[config.mk]
export PLATFORM = ihp-sg13g2
export DESIGN_NAME = lab2_proc_inst_encoder
export DESIGN_NICKNAME = d
export VERILOG_FILES = /design/src/rtl/lab2_proc_pkg.sv /design/src/rtl/lab2_proc_ImmPackVRTL.sv /design/src/rtl/lab2_proc_inst_encoder.sv
export SDC_FILE = /design/constraint.sdc
export NUM_CORES = 1
export LEC_CHECK = 0
export BUFFER_PORTS_ARGS = -buffer_cell sg13g2_buf_2
export CORE_UTILIZATION = 40
export DETAILED_ROUTE_END_ITERATION = 10
export GPL_ROUTABILITY_DRIVEN = 0
export HOLD_SLACK_MARGIN = 0.12
export PLACE_DENSITY_LB_ADDON = 0.1
export SETUP_SLACK_MARGIN = 0.2
export SLEW_MARGIN = 20
export SYNTH_ARGS = -nofsm -noshare
export SYNTH_HDL_FRONTEND = slang
export SYNTH_SLANG_ARGS = --single-unit
[constraint.sdc]
create_clock -name clk -period 1.8 [get_ports clk]
set_input_delay 0.27 -clock clk [delete_from_list [all_inputs] [get_ports clk]]
set_output_delay 0.27 -clock clk [all_outputs]
set_load 0.02 [all_outputs]
[src/rtl/lab2_proc_pkg.sv]
// Shared TinyRV2 encoder definitions: formats, opcodes,
// request/response bundles and the immediate range helper.
package lab2_proc_pkg;

  localparam logic [2:0] imm_i = 3'd0;
  localparam logic [2:0] imm_s = 3'd1;
  localparam logic [2:0] imm_b = 3'd2;
  localparam logic [2:0] imm_u = 3'd3;
  localparam logic [2:0] imm_j = 3'd4;
  localparam logic [2:0] enc_r = 3'd5;

  localparam logic [6:0] op_lui   = 7'b0110111;
  localparam logic [6:0] op_auipc = 7'b0010111;
  localparam logic [6:0] op_jal   = 7'b1101111;
  localparam logic [6:0] op_jalr  = 7'b1100111;
  localparam logic [6:0] op_br    = 7'b1100011;
  localparam logic [6:0] op_load  = 7'b0000011;
  localparam logic [6:0] op_store = 7'b0100011;
  localparam logic [6:0] op_imm   = 7'b0010011;
  localparam logic [6:0] op_reg   = 7'b0110011;

  localparam logic [31:0] nop = 32'h0000_0013;

  typedef struct packed {
    logic [2:0]  ty;
    logic [6:0]  opcode;
    logic [2:0]  funct3;
    logic [6:0]  funct7;
    logic [4:0]  rd;
    logic [4:0]  rs1;
    logic [4:0]  rs2;
    logic [31:0] imm;
  } enc_req_t;

  typedef struct packed {
    logic [31:0] inst;
    logic        err;
  } enc_resp_t;

  // True when v[31:lsb] is all ones or all zeros.
  function automatic logic all_same(
    input logic [31:0] v,
    input int unsigned lsb
  );
    logic [31:0] m;
    m = 32'hFFFF_FFFF << lsb;
    return ((v & m) == m) || ((v & m) == 32'h0);
  endfunction

endpackage

[src/rtl/lab2_proc_ImmPackVRTL.sv]
// Combinational instruction packer: scatters the immediate
// into RISC-V bit positions and flags unencodable requests.
import lab2_proc_pkg::*;

module lab2_proc_ImmPackVRTL (
  input  logic [2:0]  ty,
  input  logic [6:0]  opcode,
  input  logic [2:0]  funct3,
  input  logic [6:0]  funct7,
  input  logic [4:0]  rd,
  input  logic [4:0]  rs1,
  input  logic [4:0]  rs2,
  input  logic [31:0] imm,
  output logic [31:0] inst,
  output logic        err
);

  logic [31:0] raw;
  logic        ok;

  always_comb begin
    raw = 32'h0;
    ok  = 1'b0;
    unique case (1'b1)
      (ty == enc_r): begin
        raw = {funct7, rs2, rs1, funct3, rd, opcode};
        ok  = 1'b1;
      end
      (ty == imm_i): begin
        raw = {imm[11:0], rs1, funct3, rd, opcode};
        ok  = all_same(imm, 11);
      end
      (ty == imm_s): begin
        raw = {imm[11:5], rs2, rs1, funct3,
               imm[4:0], opcode};
        ok  = all_same(imm, 11);
      end
      (ty == imm_b): begin
        raw = {imm[12], imm[10:5], rs2, rs1, funct3,
               imm[4:1], imm[11], opcode};
        ok  = all_same(imm, 12) && !imm[0];
      end
      (ty == imm_u): begin
        raw = {imm[31:12], rd, opcode};
        ok  = (imm[11:0] == 12'h0);
      end
      (ty == imm_j): begin
        raw = {imm[20], imm[10:1], imm[11],
               imm[19:12], rd, opcode};
        ok  = all_same(imm, 20) && !imm[0];
      end
      default: begin
        raw = 32'h0;
        ok  = 1'b0;
      end
    endcase
    // Unencodable requests still answer, as a harmless nop.
    inst = ok ? raw : nop;
    err  = !ok;
  end

endmodule

[src/rtl/lab2_proc_inst_encoder.sv]
// Two-stage (X, W) val/rdy TinyRV2 instruction encoder
// with a saturating count of errored responses.
import lab2_proc_pkg::*;

module lab2_proc_inst_encoder (
  input  logic        clk,
  input  logic        reset_n,
  input  logic        req_val,
  output logic        req_rdy,
  input  logic [2:0]  req_type,
  input  logic [6:0]  req_opcode,
  input  logic [2:0]  req_funct3,
  input  logic [6:0]  req_funct7,
  input  logic [4:0]  req_rd,
  input  logic [4:0]  req_rs1,
  input  logic [4:0]  req_rs2,
  input  logic [31:0] req_imm,
  output logic        resp_val,
  input  logic        resp_rdy,
  output logic [31:0] resp_inst,
  output logic        resp_err,
  output logic [7:0]  err_count
);

  logic      x_val;
  enc_req_t  x_req;
  logic      w_val;
  enc_resp_t w_resp;
  enc_resp_t pk;
  logic      w_go;
  logic      x_go;
  logic      resp_fire;

  // Stall chain: a stage advances when empty or draining.
  assign w_go    = !w_val || resp_rdy;
  assign x_go    = !x_val || w_go;
  assign req_rdy = x_go;

  always_ff @(posedge clk or negedge reset_n) begin
    if (!reset_n) begin
      x_val <= 1'b0;
      x_req <= '0;
    end else if (x_go) begin
      x_val <= req_val;
      if (req_val) begin
        x_req <= '{ty:     req_type,
                   opcode: req_opcode,
                   funct3: req_funct3,
                   funct7: req_funct7,
                   rd:     req_rd,
                   rs1:    req_rs1,
                   rs2:    req_rs2,
                   imm:    req_imm};
      end
    end
  end

  lab2_proc_ImmPackVRTL u_pack (
    .ty     (x_req.ty),
    .opcode (x_req.opcode),
    .funct3 (x_req.funct3),
    .funct7 (x_req.funct7),
    .rd     (x_req.rd),
    .rs1    (x_req.rs1),
    .rs2    (x_req.rs2),
    .imm    (x_req.imm),
    .inst   (pk.inst),
    .err    (pk.err)
  );

  always_ff @(posedge clk or negedge reset_n) begin
    if (!reset_n) begin
      w_val  <= 1'b0;
      w_resp <= '0;
    end else if (w_go) begin
      w_val <= x_val;
      if (x_val) begin
        w_resp <= pk;
      end
    end
  end

  assign resp_val  = w_val;
  assign resp_inst = w_resp.inst;
  assign resp_err  = w_resp.err;
  assign resp_fire = resp_val && resp_rdy;

  always_ff @(posedge clk or negedge reset_n) begin
    if (!reset_n) begin
      err_count <= 8'h00;
    end else if (resp_fire && resp_err
                 && err_count != 8'hFF) begin
      err_count <= err_count + 8'h01;
    end
  end

endmodule

## After elaboration in Yosys (flattened, before gate mapping)

Cells that the tools add are included.

| storage, ports and cells | value |
|---|---|
| register bits | 110 |
| input port bits | 71 |
| output and inout bits | 43 |
| logic and storage cells | 48 |

| operators by class | value |
|---|---|
| add/sub/neg operators | 1 |
| equal/unequal tests | 9 |
| muxes and demuxes | 3 |
| reduce and logical (&&, ||, !) cells | 22 |

Operator list:

| cell | count |
|---|---|
| $pmux 32 s6 | 1 |
| $logic_not 32->1 | 3 |
| $mux 32 | 1 |
| $eq 21x21->1 const B | 1 |
| $eq 20x20->1 const B | 1 |
| $eq 12x12->1 const B | 1 |
| $logic_not 12->1 | 1 |
| $add 8x1->8 const B | 1 |
| $ne 8x8->1 const B | 1 |
| $eq 3x2->1 const B | 2 |
| $eq 3x3->1 const B | 2 |
| $logic_and 1x1->1 | 5 |
| $logic_or 1x1->1 | 5 |
| $pmux 1 s5 | 1 |
| $logic_not 1->1 | 4 |
| $reduce_and 2->1 | 2 |
| $eq 3x1->1 const B | 1 |
| $logic_not 3->1 | 1 |
| $reduce_or 2->1 | 1 |

## Depth between registers and ports, before layout

Gate-level depths: netlist of run 1.

| depth | value |
|---|---|
| word-level depth | 5 |
| depth in mapped cells | 8 |
| gate-level depth less buffers | 5 |

## Hierarchy

From an unflattened synthesis of run 1, not the netlist that was laid out.

| unflattened totals | value |
|---|---|
| cell total of the unflattened synthesis | 434 |
| area, all modules | 9896.9 µm² |

Modules (own cells, without submodules):

| module | instances | cells an instance | area an instance (µm²) | seq. area each (µm²) |
|---|---|---|---|---|
| lab2_proc_inst_encoder | 1 | 255 | 7878.1 | 5388.8 |
| lab2_proc_ImmPackVRTL | 1 | 179 | 2018.7 | 0.0 |

## Worst setup path before layout of run 1

Ideal clock, no wire load.

| path | value |
|---|---|
| path kind | input-to-reg |
| start point | input resp_rdy |
| end point | register x_req[64] in the netlist's numbering |
| data arrival time | 1.140 ns |
| required time | 1.678 ns |
| slack | 0.537 ns |
| cell stages on the path | 6 |
| buffers on the path | 3 |
| path through | nand3b_1 -> nand2_1 -> buf_2 -> buf_2 -> buf_2 -> mux2_1 |

| on the way | value |
|---|---|
| word-level cells in the longest chain between the ends | 3 |

RTL lines:

| item | RTL line | source |
|---|---|---|
| from (decl) | lab2_proc_inst_encoder.sv:19 | `input logic resp_rdy,` |
| $logic_or 1x1->1 | lab2_proc_inst_encoder.sv:35 | `assign w_go = !w_val \|\| resp_rdy;` |
| $logic_or 1x1->1 | lab2_proc_inst_encoder.sv:36 | `assign x_go = !x_val \|\| w_go;` |
| $reduce_and 2->1 (no source line) | - |  |
| to (signal assigned) | lab2_proc_inst_encoder.sv:46 | `x_req <= '{ty: req_type,` |
| to (decl) | lab2_proc_inst_encoder.sv:26 | `enc_req_t x_req;` |

No other way between the ends.
A chain may end at the register's enable or synchronous reset.

## Worst setup path in the final report of run 1

| path | value |
|---|---|
| start point | register x_req[4] in the netlist's numbering |
| end point | register w_resp (netlist bit resp_inst[19]) |

| on the way | value |
|---|---|
| word-level cells in the longest chain between the ends | 3 |

RTL lines:

| item | RTL line | source |
|---|---|---|
| $logic_not 12->1 | lab2_proc_ImmPackVRTL.sv:45 | `ok = (imm[11:0] == 12'h0);` |
| $pmux 1 s5 | lab2_proc_ImmPackVRTL.sv:24 | `unique case (1'b1)` |
| $mux 32 | lab2_proc_ImmPackVRTL.sv:58 | `inst = ok ? raw : nop;` |
| to (signal assigned) | lab2_proc_inst_encoder.sv:78 | `w_resp <= pk;` |
| to (decl) | lab2_proc_inst_encoder.sv:28 | `enc_resp_t w_resp;` |

No other way between the ends.

==> results of run 1 <==
-- per-stage QoR --
step | std cells | power, mW | instance area, sq um | setup slack (ns) | util (%)
floorplan | 480 | 4.69 | 9690 | 0.537 | -
global placement | 622 | 5.13 | 10800 | 0.365 | 46.1
detailed placement | 622 | 5.14 | 10800 | 0.360 | 46.1
CTS | 641 | 7.16 | 11600 | 0.349 | 49.4
global route | 677 | 7.45 | 12200 | 0.206 | 51.9
finish | 677 | 7.15 | 12200 | 0.356 | 51.9
-- worst max path at each step --
stage	end	slack [ns]	cells past startpoint
global route	resp_inst[15]	0.21	7
global placement	x_req[20]	0.37	6
floorplan	x_req[64]	0.54	6
detailed placement	x_req[32]	0.36	6
CTS	resp_inst[19]	0.35	7
finish	resp_inst[19]	0.36	7
-- timing repair --
item / 4_1_cts / 5_1_grt
gates resized for setup: 0 / 1
endpoints found under the setup margin: 0 / 9
setup buffers: 0 / 0
hold buffers: 0 / 36
hold endpoints to repair: 0 / 36
-- power breakdown --
part	internal, mW	switching, mW
clock	1.33	0.670
combinational	0.546	0.566
sequential	3.79	0.241
-- metal layers --
metal | vias to the layer above | track usage [%] | wire length [um]
Metal2 | 1928 | 18.6 | 10600
Metal5 | - | 0 | 18
Metal1 | 2238 | - | -
Metal4 | 2 | 0 | 279
Metal3 | 51 | 13.1 | 9760
-- Yosys cell counts (all sizes together), types with 3 or more instances --
cell | number | share of area [%]
o21ai | 17 | 1.6
nand3 | 10 | 0.94
a22oi | 38 | 4.3
nor3 | 18 | 1.8
nor2 | 25 | 1.9
a21oi | 31 | 3.5
mux2 | 77 | 14
nor4 | 10 | 1.2
nor2b | 11 | 1.1
dfrbpq | 110 | 56
nand2 | 34 | 2.5
and2 | 4 | 0.37
buf | 37 | 4.0
a221oi | 17 | 2.5
nand2b | 4 | 0.43
xnor2 | 3 | 0.45
a21o | 5 | 0.66
xor2 | 3 | 0.45
inv | 13 | 0.73
nand4 | 5 | 0.56
-- layout make-up --
cell class | count | share of cell area, %
clock buffers | 17 | 6.16
clock inverters | 2 | 0.0895
inverters | 13 | 0.582
multi-input cells | 320 | 31.6
flip-flops and latches | 110 | 44.3
repair buffers | 215 | 17.3
-- registers in the layout, summed over array words and instances, names as in the netlist --
name / count
err_count: 8
resp_err: 1
resp_inst: 32
resp_val: 1
x_req: 67
x_val: 1
-- cell families (layout without fill, tap and decap cells) --
family	after synthesis	count (layout)	synth area share (%)
compound gates	108	108	12.5
flops	110	110	55.6
buf+inv	50	247	4.72
simple gates	129	129	11.8
xor+xnor	6	6	0.899
mux	77	77	14.4
-- worst reg2reg max path, delay by kind of cell (launching register included) --
kind	cells	stage delay, ns
buf+inv	2	0.28
compound gates	2	0.18
flops	1	0.23
simple gates	3	0.62
==> out/qor.yml, run 1 <==
wl_per_cell_um: 30.5
ant_nets: 0
clk_latency_ns: 0.30
cts_root_buf: "buf_8"
layout_commonest_cell: "buf_2"
ir_drop_v: 0.00910
tritoncts: "done"
worstHoldStart: "req_val"
setup_viol: 0
cellLeakagePower_nw: 792
viasPerCell: 6.23
netlist_instances: 480
ys_ff_latch: 110
path_buf_inv: 2
drv_fanout: 1
port_buffers: 113
antenna_found_initial: 0
max_freq_mhz: 693
required_ns: 1.97
ios: 114
status: "finished, violations left"
startpoint_type: "flip-flop"
htree_num_levels: 4
drc: 0
die_height_um: 191
taps: 0
maxSlewViolCount: 0
whs_path_depth: 2
final.period_utilization_pct: 80.2
clock_path_buffers: 2
drv_cap: 0
hold_path_class: "in -> reg"
grt_pass1_vias: 4456
start_util_pct: 41.3
grt_usage_pct: 7.77
r2r-start: "x_req[4]"
layout_common_cells: "buf_2 (117), dfrbpq_1 (110), mux2_1 (77)"
synth_fp_nets: 551
synthFlopType: "dfrbpq_1"
worst_pin_slew_ns: 0.346
syn_avg_cell_area_sq_um: 20.2
finalSetupTns_ns: 0
n_antenna_cell: 0
cp_max_fo: 8
first_pass_iters: 4
reg2reg_depth: 7
layout.area.seq_sq_mm: 0.00539
nNetsFinal: 748
multi_input_area_sq_mm: 0.00384
violations: "fanout limit"
r2r_setup_slack_ns: 0.36
die_w_um: 191
dr_total_vias: 4219
worst_setup_path_end_kind: "flip-flop"
fp.dieArea_sq_mm: 0.0363
holdPathEnd: "x_val"
critPathKind: "reg -> reg"
core_area_sq_mm: 0.0234
cp-startpoint: "x_req[4]"
yosysWarnings: 1
crit_family: "simple AND/OR/NAND/NOR gates"
ys_types: 34
cts_buffers: 17
std_cell_rows: 40
maxSlewHeadroom_pct: 86.2
grt_overflow_total: 0
layout-drive-gt1-share_pct: 22.2
synth-seq-area-share_pct: 55.6
arrival_ns: 1.61
period_minus_slack_ns: 1.44
grt_pass1_wl_um: 31300
postRouteWirelength_um: 20600
powerDensity_mw_per_mm2: 588
syn_area_sq_mm: 0.00969
drt_iter0_drc: 171
path_clk_slew_ns: 0.03
area_growth_pct: 25.5
r2r-end: "resp_inst[19]"
cp_slowest_cell: "nor4_1"
whs_ns: 0.150
cts.sinks: 110
crit_path_frequent_cell: "buf_1"
rsz0062_at_grt: "false"
grt_max_degree: 17
nFillCells: 1302
crit_chain: "nor4_1 -> and4_1 -> o21ai_1 -> and3_2 -> buf_1 -> buf_1 -> a21oi_1"
max_stage_delay_ns: 0.25
dp_hpwl_um: 16500
finalHoldViolations: 0
finClkSkew_ns: 0.00902
(Power assumes the default switching activity.)
==> inputs of run 2 (changes only) <==
==> constraint.sdc (replaced) <==
create_clock -name clk -period 1.43 [get_ports clk]
set_input_delay 0.2145 -clock clk [delete_from_list [all_inputs] [get_ports clk]]
set_output_delay 0.2145 -clock clk [all_outputs]
set_load 0.02 [all_outputs]
==> run 2 against run 1 <==
The run still ends with fanout limit unresolved. Core utilization up 4.8 points. Sequential share of layout area down 3.6 points. Sequential power up 26%. Total power up 29%. Largest power group unchanged. Highest routed layer is now Metal4.
==> out/qor.yml, run 2 (synthesis gave the netlist of run 1 again) <==
arrival_ns: 1.55  # was 1.61 ns
antenna_found_initial: 0  # unchanged
tritoncts: "done"  # unchanged
rsz0062_at_grt: "true"  # was false
grt_pass1_wl_um: 33500  # was 31,300 um
clock_path_buffers: 2  # unchanged
nFillCells: 1268  # was 1,302
taps: 0  # unchanged
port_buffers: 113  # unchanged
htree_num_levels: 4  # unchanged
r2r-end: "resp_inst[1]"  # was resp_inst[19]
first_pass_iters: 4  # unchanged
start_util_pct: 41.3  # unchanged
dr_total_vias: 4591  # was 4,219
maxSlewHeadroom_pct: 86.0  # was 86.2%
cts_buffers: 17  # unchanged
core_area_sq_mm: 0.0234  # unchanged
die_w_um: 191  # unchanged
period_minus_slack_ns: 1.37  # was 1.44 ns
final.period_utilization_pct: 95.9  # was 80.2%
layout_commonest_cell: "buf_2"  # unchanged
die_height_um: 191  # unchanged
violations: "fanout limit"  # unchanged
powerDensity_mw_per_mm2: 692  # was 588 mW/mm^2
power_mw: 9.19  # was 7.15 mW
nNetsFinal: 821  # was 748
p_switching_mw: 1.93  # was 1.48 mW
grt_max_degree: 17  # unchanged
largest_register_ffs: 67  # unchanged
viasPerCell: 6.12  # was 6.23
startpoint_type: "flip-flop"  # unchanged
pwr-share-clk_pct: 27.6  # was 28.1%
dp_hpwl_um: 17000  # was 16,500 um
drt_iter0_drc: 236  # was 171
power.share.sequential_pct: 55.1  # was 56.4%
hold_path_class: "in -> reg"  # unchanged
cts_root_buf: "buf_8"  # unchanged
n_antenna_cell: 0  # unchanged
cts.sinks: 110  # unchanged
reg2reg_depth: 11  # was 7
postRouteWirelength_um: 21800  # was 20,600 um
layout-drive-gt1-share_pct: 26.0  # was 22.2%
r2r-start: "x_req[15]"  # was x_req[4]
ios: 114  # unchanged
fp.dieArea_sq_mm: 0.0363  # unchanged
wl_per_cell_um: 29.0  # was 30.5 um
area_growth_pct: 37.2  # was 25.5%
finalHoldViolations: 0  # unchanged
clk_latency_ns: 0.31  # was 0.30 ns
whs_path_depth: 3  # was 2
wl_metal4_um: 618  # was 279 um
grt_usage_pct: 8.15  # was 7.77%
path_clk_slew_ns: 0.03  # about the same
cellLeakagePower_nw: 735  # was 792 nW
drv_cap: 0  # unchanged
ir_drop_v: 0.0204  # was 0.00910 V
whs_ns: 0.160  # was 0.150 ns
worst_pin_slew_ns: 0.351  # was 0.346 ns
holdPathEnd: "resp_val"  # was x_val
drt-metal2-wl_um: 11400  # was 10,600 um
power.internal_mw: 7.27  # was 5.67 mW
drv_fanout: 1  # unchanged
ant_nets: 0  # unchanged
worstHoldStart: "resp_rdy"  # was req_val
comb_power_share_pct: 17.3  # was 15.6%
grt_pass1_vias: 4904  # was 4,456
metal3_length_um: 9810  # was 9760 um
finalSetupTns_ns: 0  # unchanged
maxSlewViolCount: 0  # unchanged
grt_overflow_total: 0  # unchanged
top_layer: "Metal4"  # was Metal5
status: "finished, violations left"  # unchanged
finClkSkew_ns: 0.0173  # was 0.00902 ns
largest-register: "x_req"  # unchanged
r2r_setup_slack_ns: 0.06  # was 0.36 ns
std_cell_rows: 40  # unchanged
required_ns: 1.61  # was 1.97 ns
switching_share_pct: 21.0  # was 20.7%
layout_common_cells: "buf_2 (131), dfrbpq_1 (100), mux2_1 (77)"  # was buf_2 (117), dfrbpq_1 (110), mux2_1 (77)
drc: 0  # unchanged
worst_setup_path_end_kind: "flip-flop"  # unchanged
setup_viol: 0  # unchanged
cp_max_fo: 4  # was 8
critPathKind: "reg -> reg"  # unchanged
max_freq_mhz: 729  # was 693 MHz
[run 2: worst max-delay path by stage]
| stage | start | end | slack [ns] | depth (start not counted) |
|---|---|---|---|---|
| after floorplan | resp_val | x_req[64] | 0.18 | 6 |
| after global placement | x_req[10] | resp_inst[17] | 0.09 | 7 |
| after detailed placement | x_req[15] | resp_inst[27] | 0.07 | 6 |
| after CTS | x_req[16] | resp_inst[1] | 0.13 | 10 |
| after global routing | x_req[15] | resp_err | 0.02 | 11 |
| final | x_req[15] | resp_inst[1] | 0.06 | 11 |
[run 2: metrics by stage]
stage	area (sq um)	worst slack, ns	utilization, %	cells
finish	13300	0.0581	56.7	750
global route	13300	0.0151	56.7	750
CTS	13200	0.130	56.4	745
detailed placement	11000	0.0725	47.1	639
global placement	11000	0.0931	47.1	639
floorplan	9690	0.178	-	480
[run 2: layer usage]
layer,vias to the layer above,track usage (%)
Metal1,2386,-
Metal4,0,0
Metal5,-,0
Metal2,2104,20.1
Metal3,101,13.3
[run 2: cell type report]
| class | count | area (sq um) | area share (%) |
|---|---|---|---|
| Clock buffer | 17 | 749 | 5.64 |
| Clock inverter | 2 | 10.9 | 0.0819 |
| Inverter | 13 | 70.8 | 0.532 |
| Multi-Input combinational cell | 320 | 3910 | 29.4 |
| Sequential cell | 110 | 5410 | 40.7 |
| Timing Repair Buffer | 288 | 3140 | 23.6 |
[run 2: what timing repair did]
action                                  4_1_cts  5_1_grt
pin swaps                                    21        5
hold buffers                                 68        0
hold endpoints to repair                     68        0
endpoints found under the setup margin       27       51
setup buffers                                19        5
gates cloned                                  0        0
resized for setup                            28        8
[run 2: power by group through the flow]
stage / Clock, mW / Sequential [mW] / Combinational, mW
2_1_floorplan: 0 / 5.12 / 0.784
3_3_place_gp: 0 / 5.08 / 1.43
3_5_place_dp: 0 / 5.10 / 1.43
4_1_cts: 2.58 / 5.07 / 1.60
5_1_grt: 2.71 / 5.12 / 1.74
6_report: 2.54 / 5.06 / 1.59
[run 2: critical path: stages, from the launching register on]
cell      delay (ns)
dfrbpq_2        0.21
nand4_1         0.18
buf_1           0.12
nor4_2          0.12
a22oi_1         0.11
buf_1           0.10
buf_1           0.06
buf_1           0.06
buf_1           0.06
nand3_1         0.05
buf_4           0.10
o21ai_1         0.07
==> inputs of run 3 (changes only) <==
--- a/config.mk
+++ b/config.mk
@@ -6,11 +6,11 @@
 export NUM_CORES = 1
 export LEC_CHECK = 0
 export BUFFER_PORTS_ARGS = -buffer_cell sg13g2_buf_2
-export CORE_UTILIZATION = 40
+export CORE_UTILIZATION = 55
 export DETAILED_ROUTE_END_ITERATION = 10
 export GPL_ROUTABILITY_DRIVEN = 0
 export HOLD_SLACK_MARGIN = 0.12
-export PLACE_DENSITY_LB_ADDON = 0.1
+export PLACE_DENSITY = 0.78
 export SETUP_SLACK_MARGIN = 0.2
 export SLEW_MARGIN = 20
 export SYNTH_ARGS = -nofsm -noshare
==> run 3 against run 2 <==
The run still ends with fanout limit unresolved. Non-clock buffer count did not move. Combinational power rose by 3%. Largest power group unchanged. Critical path type unchanged. Clock power fell by 38%. Cell area fell by 2.1%. Wire length rose by 4.5%. Critical path depth fell by 4.
==> out/qor.yml, run 3 (synthesis gave the netlist of run 1 again) <==
status: "finished, violations left"  # unchanged
violations: "fanout limit"  # unchanged
hold_path_class: "in -> reg"  # unchanged
r2r-end: "resp_inst[11]"  # was resp_inst[1]
holdPathEnd: "err_count[0]"  # was resp_val
drt_iter0_drc: 510  # was 236
arrival_ns: 1.56  # was 1.55 ns
maxSlewViolCount: 0  # unchanged
drc: 0  # unchanged
drv_cap: 0  # unchanged
fp.dieArea_sq_mm: 0.0281  # was 0.0363 sq mm
utilization_pct: 76.7  # was 56.7%
grt_pass1_vias: 4891  # was 4,904
tritoncts: "done"  # unchanged
worst_setup_path_end_kind: "flip-flop"  # unchanged
area_growth_pct: 34.3  # was 37.2%
core_area_sq_mm: 0.0170  # was 0.0234 sq mm
ant_nets: 0  # unchanged
finalHoldViolations: 0  # unchanged
n_antenna_cell: 0  # unchanged
power_mw: 8.27  # was 9.19 mW
wl_per_cell_um: 30.3  # was 29.0 um
comb_power_share_pct: 19.7  # was 17.3%
pwr-share-clk_pct: 19.0  # was 27.6%
layout_commonest_cell: "buf_2"  # unchanged
r2r-start: "x_req[16]"  # was x_req[15]
die_w_um: 168  # was 191 um
maxSlewHeadroom_pct: 86.7  # was 86.0%
cellLeakagePower_nw: 369  # was 735 nW
final_cell_area_sq_mm: 0.0130  # was 0.0133 sq mm
grt_usage_pct: 10.7  # was 8.15%
first_pass_iters: 5  # was 4
nNetsFinal: 821  # unchanged
worst_pin_slew_ns: 0.333  # was 0.351 ns
period_minus_slack_ns: 1.36  # was 1.37 ns
grt_pass1_wl_um: 34400  # was 33,500 um
largest_register_ffs: 67  # unchanged
max_freq_mhz: 734  # was 729 MHz
cts.sinks: 110  # unchanged
ir_drop_v: 0.00696  # was 0.0204 V
postRouteWirelength_um: 22800  # was 21,800 um
reg2reg_depth: 7  # was 11
path_clk_slew_ns: 0.04  # was 0.03 ns
drv_fanout: 1  # unchanged
cts_root_buf: "buf_4"  # was buf_8
layout_common_cells: "buf_2 (127), dfrbpq_1 (90), mux2_1 (77)"  # was buf_2 (131), dfrbpq_1 (100), mux2_1 (77)
critPathKind: "reg -> reg"  # unchanged
start_util_pct: 57.1  # was 41.3%
dp_hpwl_um: 16100  # was 17,000 um
clk_latency_ns: 0.35  # was 0.31 ns
multi_input_area_sq_mm: 0.00391  # about the same
finClkSkew_ns: 0.00934  # was 0.0173 ns
rsz0062_at_grt: "true"  # unchanged
largest-register: "x_req"  # unchanged
final.period_utilization_pct: 95.3  # was 95.9%
whs_path_depth: 4  # was 3
port_buffers: 113  # unchanged
grt_overflow_total: 0  # unchanged
dr_total_vias: 4943  # was 4,591
grt_max_degree: 17  # unchanged
cp_max_fo: 6  # was 4
worstHoldStart: "resp_rdy"  # unchanged
die_height_um: 168  # was 191 um
powerDensity_mw_per_mm2: 636  # was 692 mW/mm^2
required_ns: 1.63  # was 1.61 ns
cts_buffers: 17  # unchanged
clock_path_buffers: 2  # unchanged
antenna_found_initial: 0  # unchanged
power.share.sequential_pct: 61.4  # was 55.1%
ios: 114  # unchanged
finalSetupTns_ns: 0  # unchanged
startpoint_type: "flip-flop"  # unchanged
layout-drive-gt1-share_pct: 27.3  # was 26.0%
r2r_setup_slack_ns: 0.07  # was 0.06 ns
viasPerCell: 6.59  # was 6.12
std_cell_rows: 34  # was 40
p_switching_mw: 1.83  # was 1.93 mW
power.internal_mw: 6.45  # was 7.27 mW
taps: 0  # unchanged
nFillCells: 643  # was 1,268
layout.area.seq_sq_mm: 0.00543  # was 0.00541 sq mm
placed_area_sq_mm: 0.0110  # about the same
htree_num_levels: 4  # unchanged
setup_viol: 0  # unchanged
switching_share_pct: 22.1  # was 21.0%
-- run 3: layer usage --
| metal | up-vias | wire [um] | part of all wire, % | GRT usage (%) |
|---|---|---|---|---|
| Metal1 | 2389 | - | - | - |
| Metal2 | 2271 | 11600 | 51 | 28.5 |
| Metal4 | 6 | 1620 | 7.1 | 0.405 |
| Metal3 | 277 | 9480 | 42 | 15.6 |
| Metal5 | - | 26 | 0.11 | 0 |
-- run 3: worst max path at each step --
stage | startpoint | end | slack (ns) | cells after the start
floorplan | resp_val | x_req[64] | 0.18 | 6
global placement | x_req[13] | resp_inst[30] | 0.14 | 6
detailed placement | x_req[65] | resp_inst[28] | 0.05 | 6
CTS | x_req[16] | resp_inst[15] | 0.17 | 7
global route | x_req[16] | resp_inst[22] | -0.005 | 8
finish | x_req[16] | resp_inst[11] | 0.07 | 7
-- run 3: per-stage QoR --
step	instances	hold slack (ns)	worst slack, ns
after CTS	737	0.153	0.166
after floorplan	480	0.271	0.178
final	750	0.177	0.0678
after global routing	750	0.141	-0.00464
after detailed placement	636	0.283	0.0543
after global placement	636	0.279	0.136
-- run 3: critical path: stages, from the launching register on --
cell and delay (ns):
dfrbpq_2 0.20, or4_1 0.23, buf_1 0.09, nor4_2 0.12, a22oi_1 0.14, and3_2 0.19
buf_8 0.10, a221oi_1 0.15
-- run 3: final cells by class --
| class | instances | area share, % |
|---|---|---|
| clock buffers | 17 | 3.01 |
| clock inverters | 2 | 0.0837 |
| inverters | 13 | 0.544 |
| multi-input cells | 320 | 30.1 |
| flip-flops and latches | 110 | 41.7 |
| repair buffers | 288 | 24.6 |
-- run 3: timing repair --
action,CTS,global route
setup endpoints to repair,29,51
gates resized for setup,34,25
setup buffers,12,13
hold buffers,70,0
pin swaps,15,18
hold endpoints to repair,69,0
-- run 3: power groups by stage --
stage	combinational, mW	sequential, mW	clock [mW]
after floorplan	0.784	5.12	0
after global placement	1.37	5.07	0
after detailed placement	1.40	5.10	0
after CTS	1.56	5.07	1.58
after global routing	1.76	5.12	1.70
final	1.63	5.08	1.57
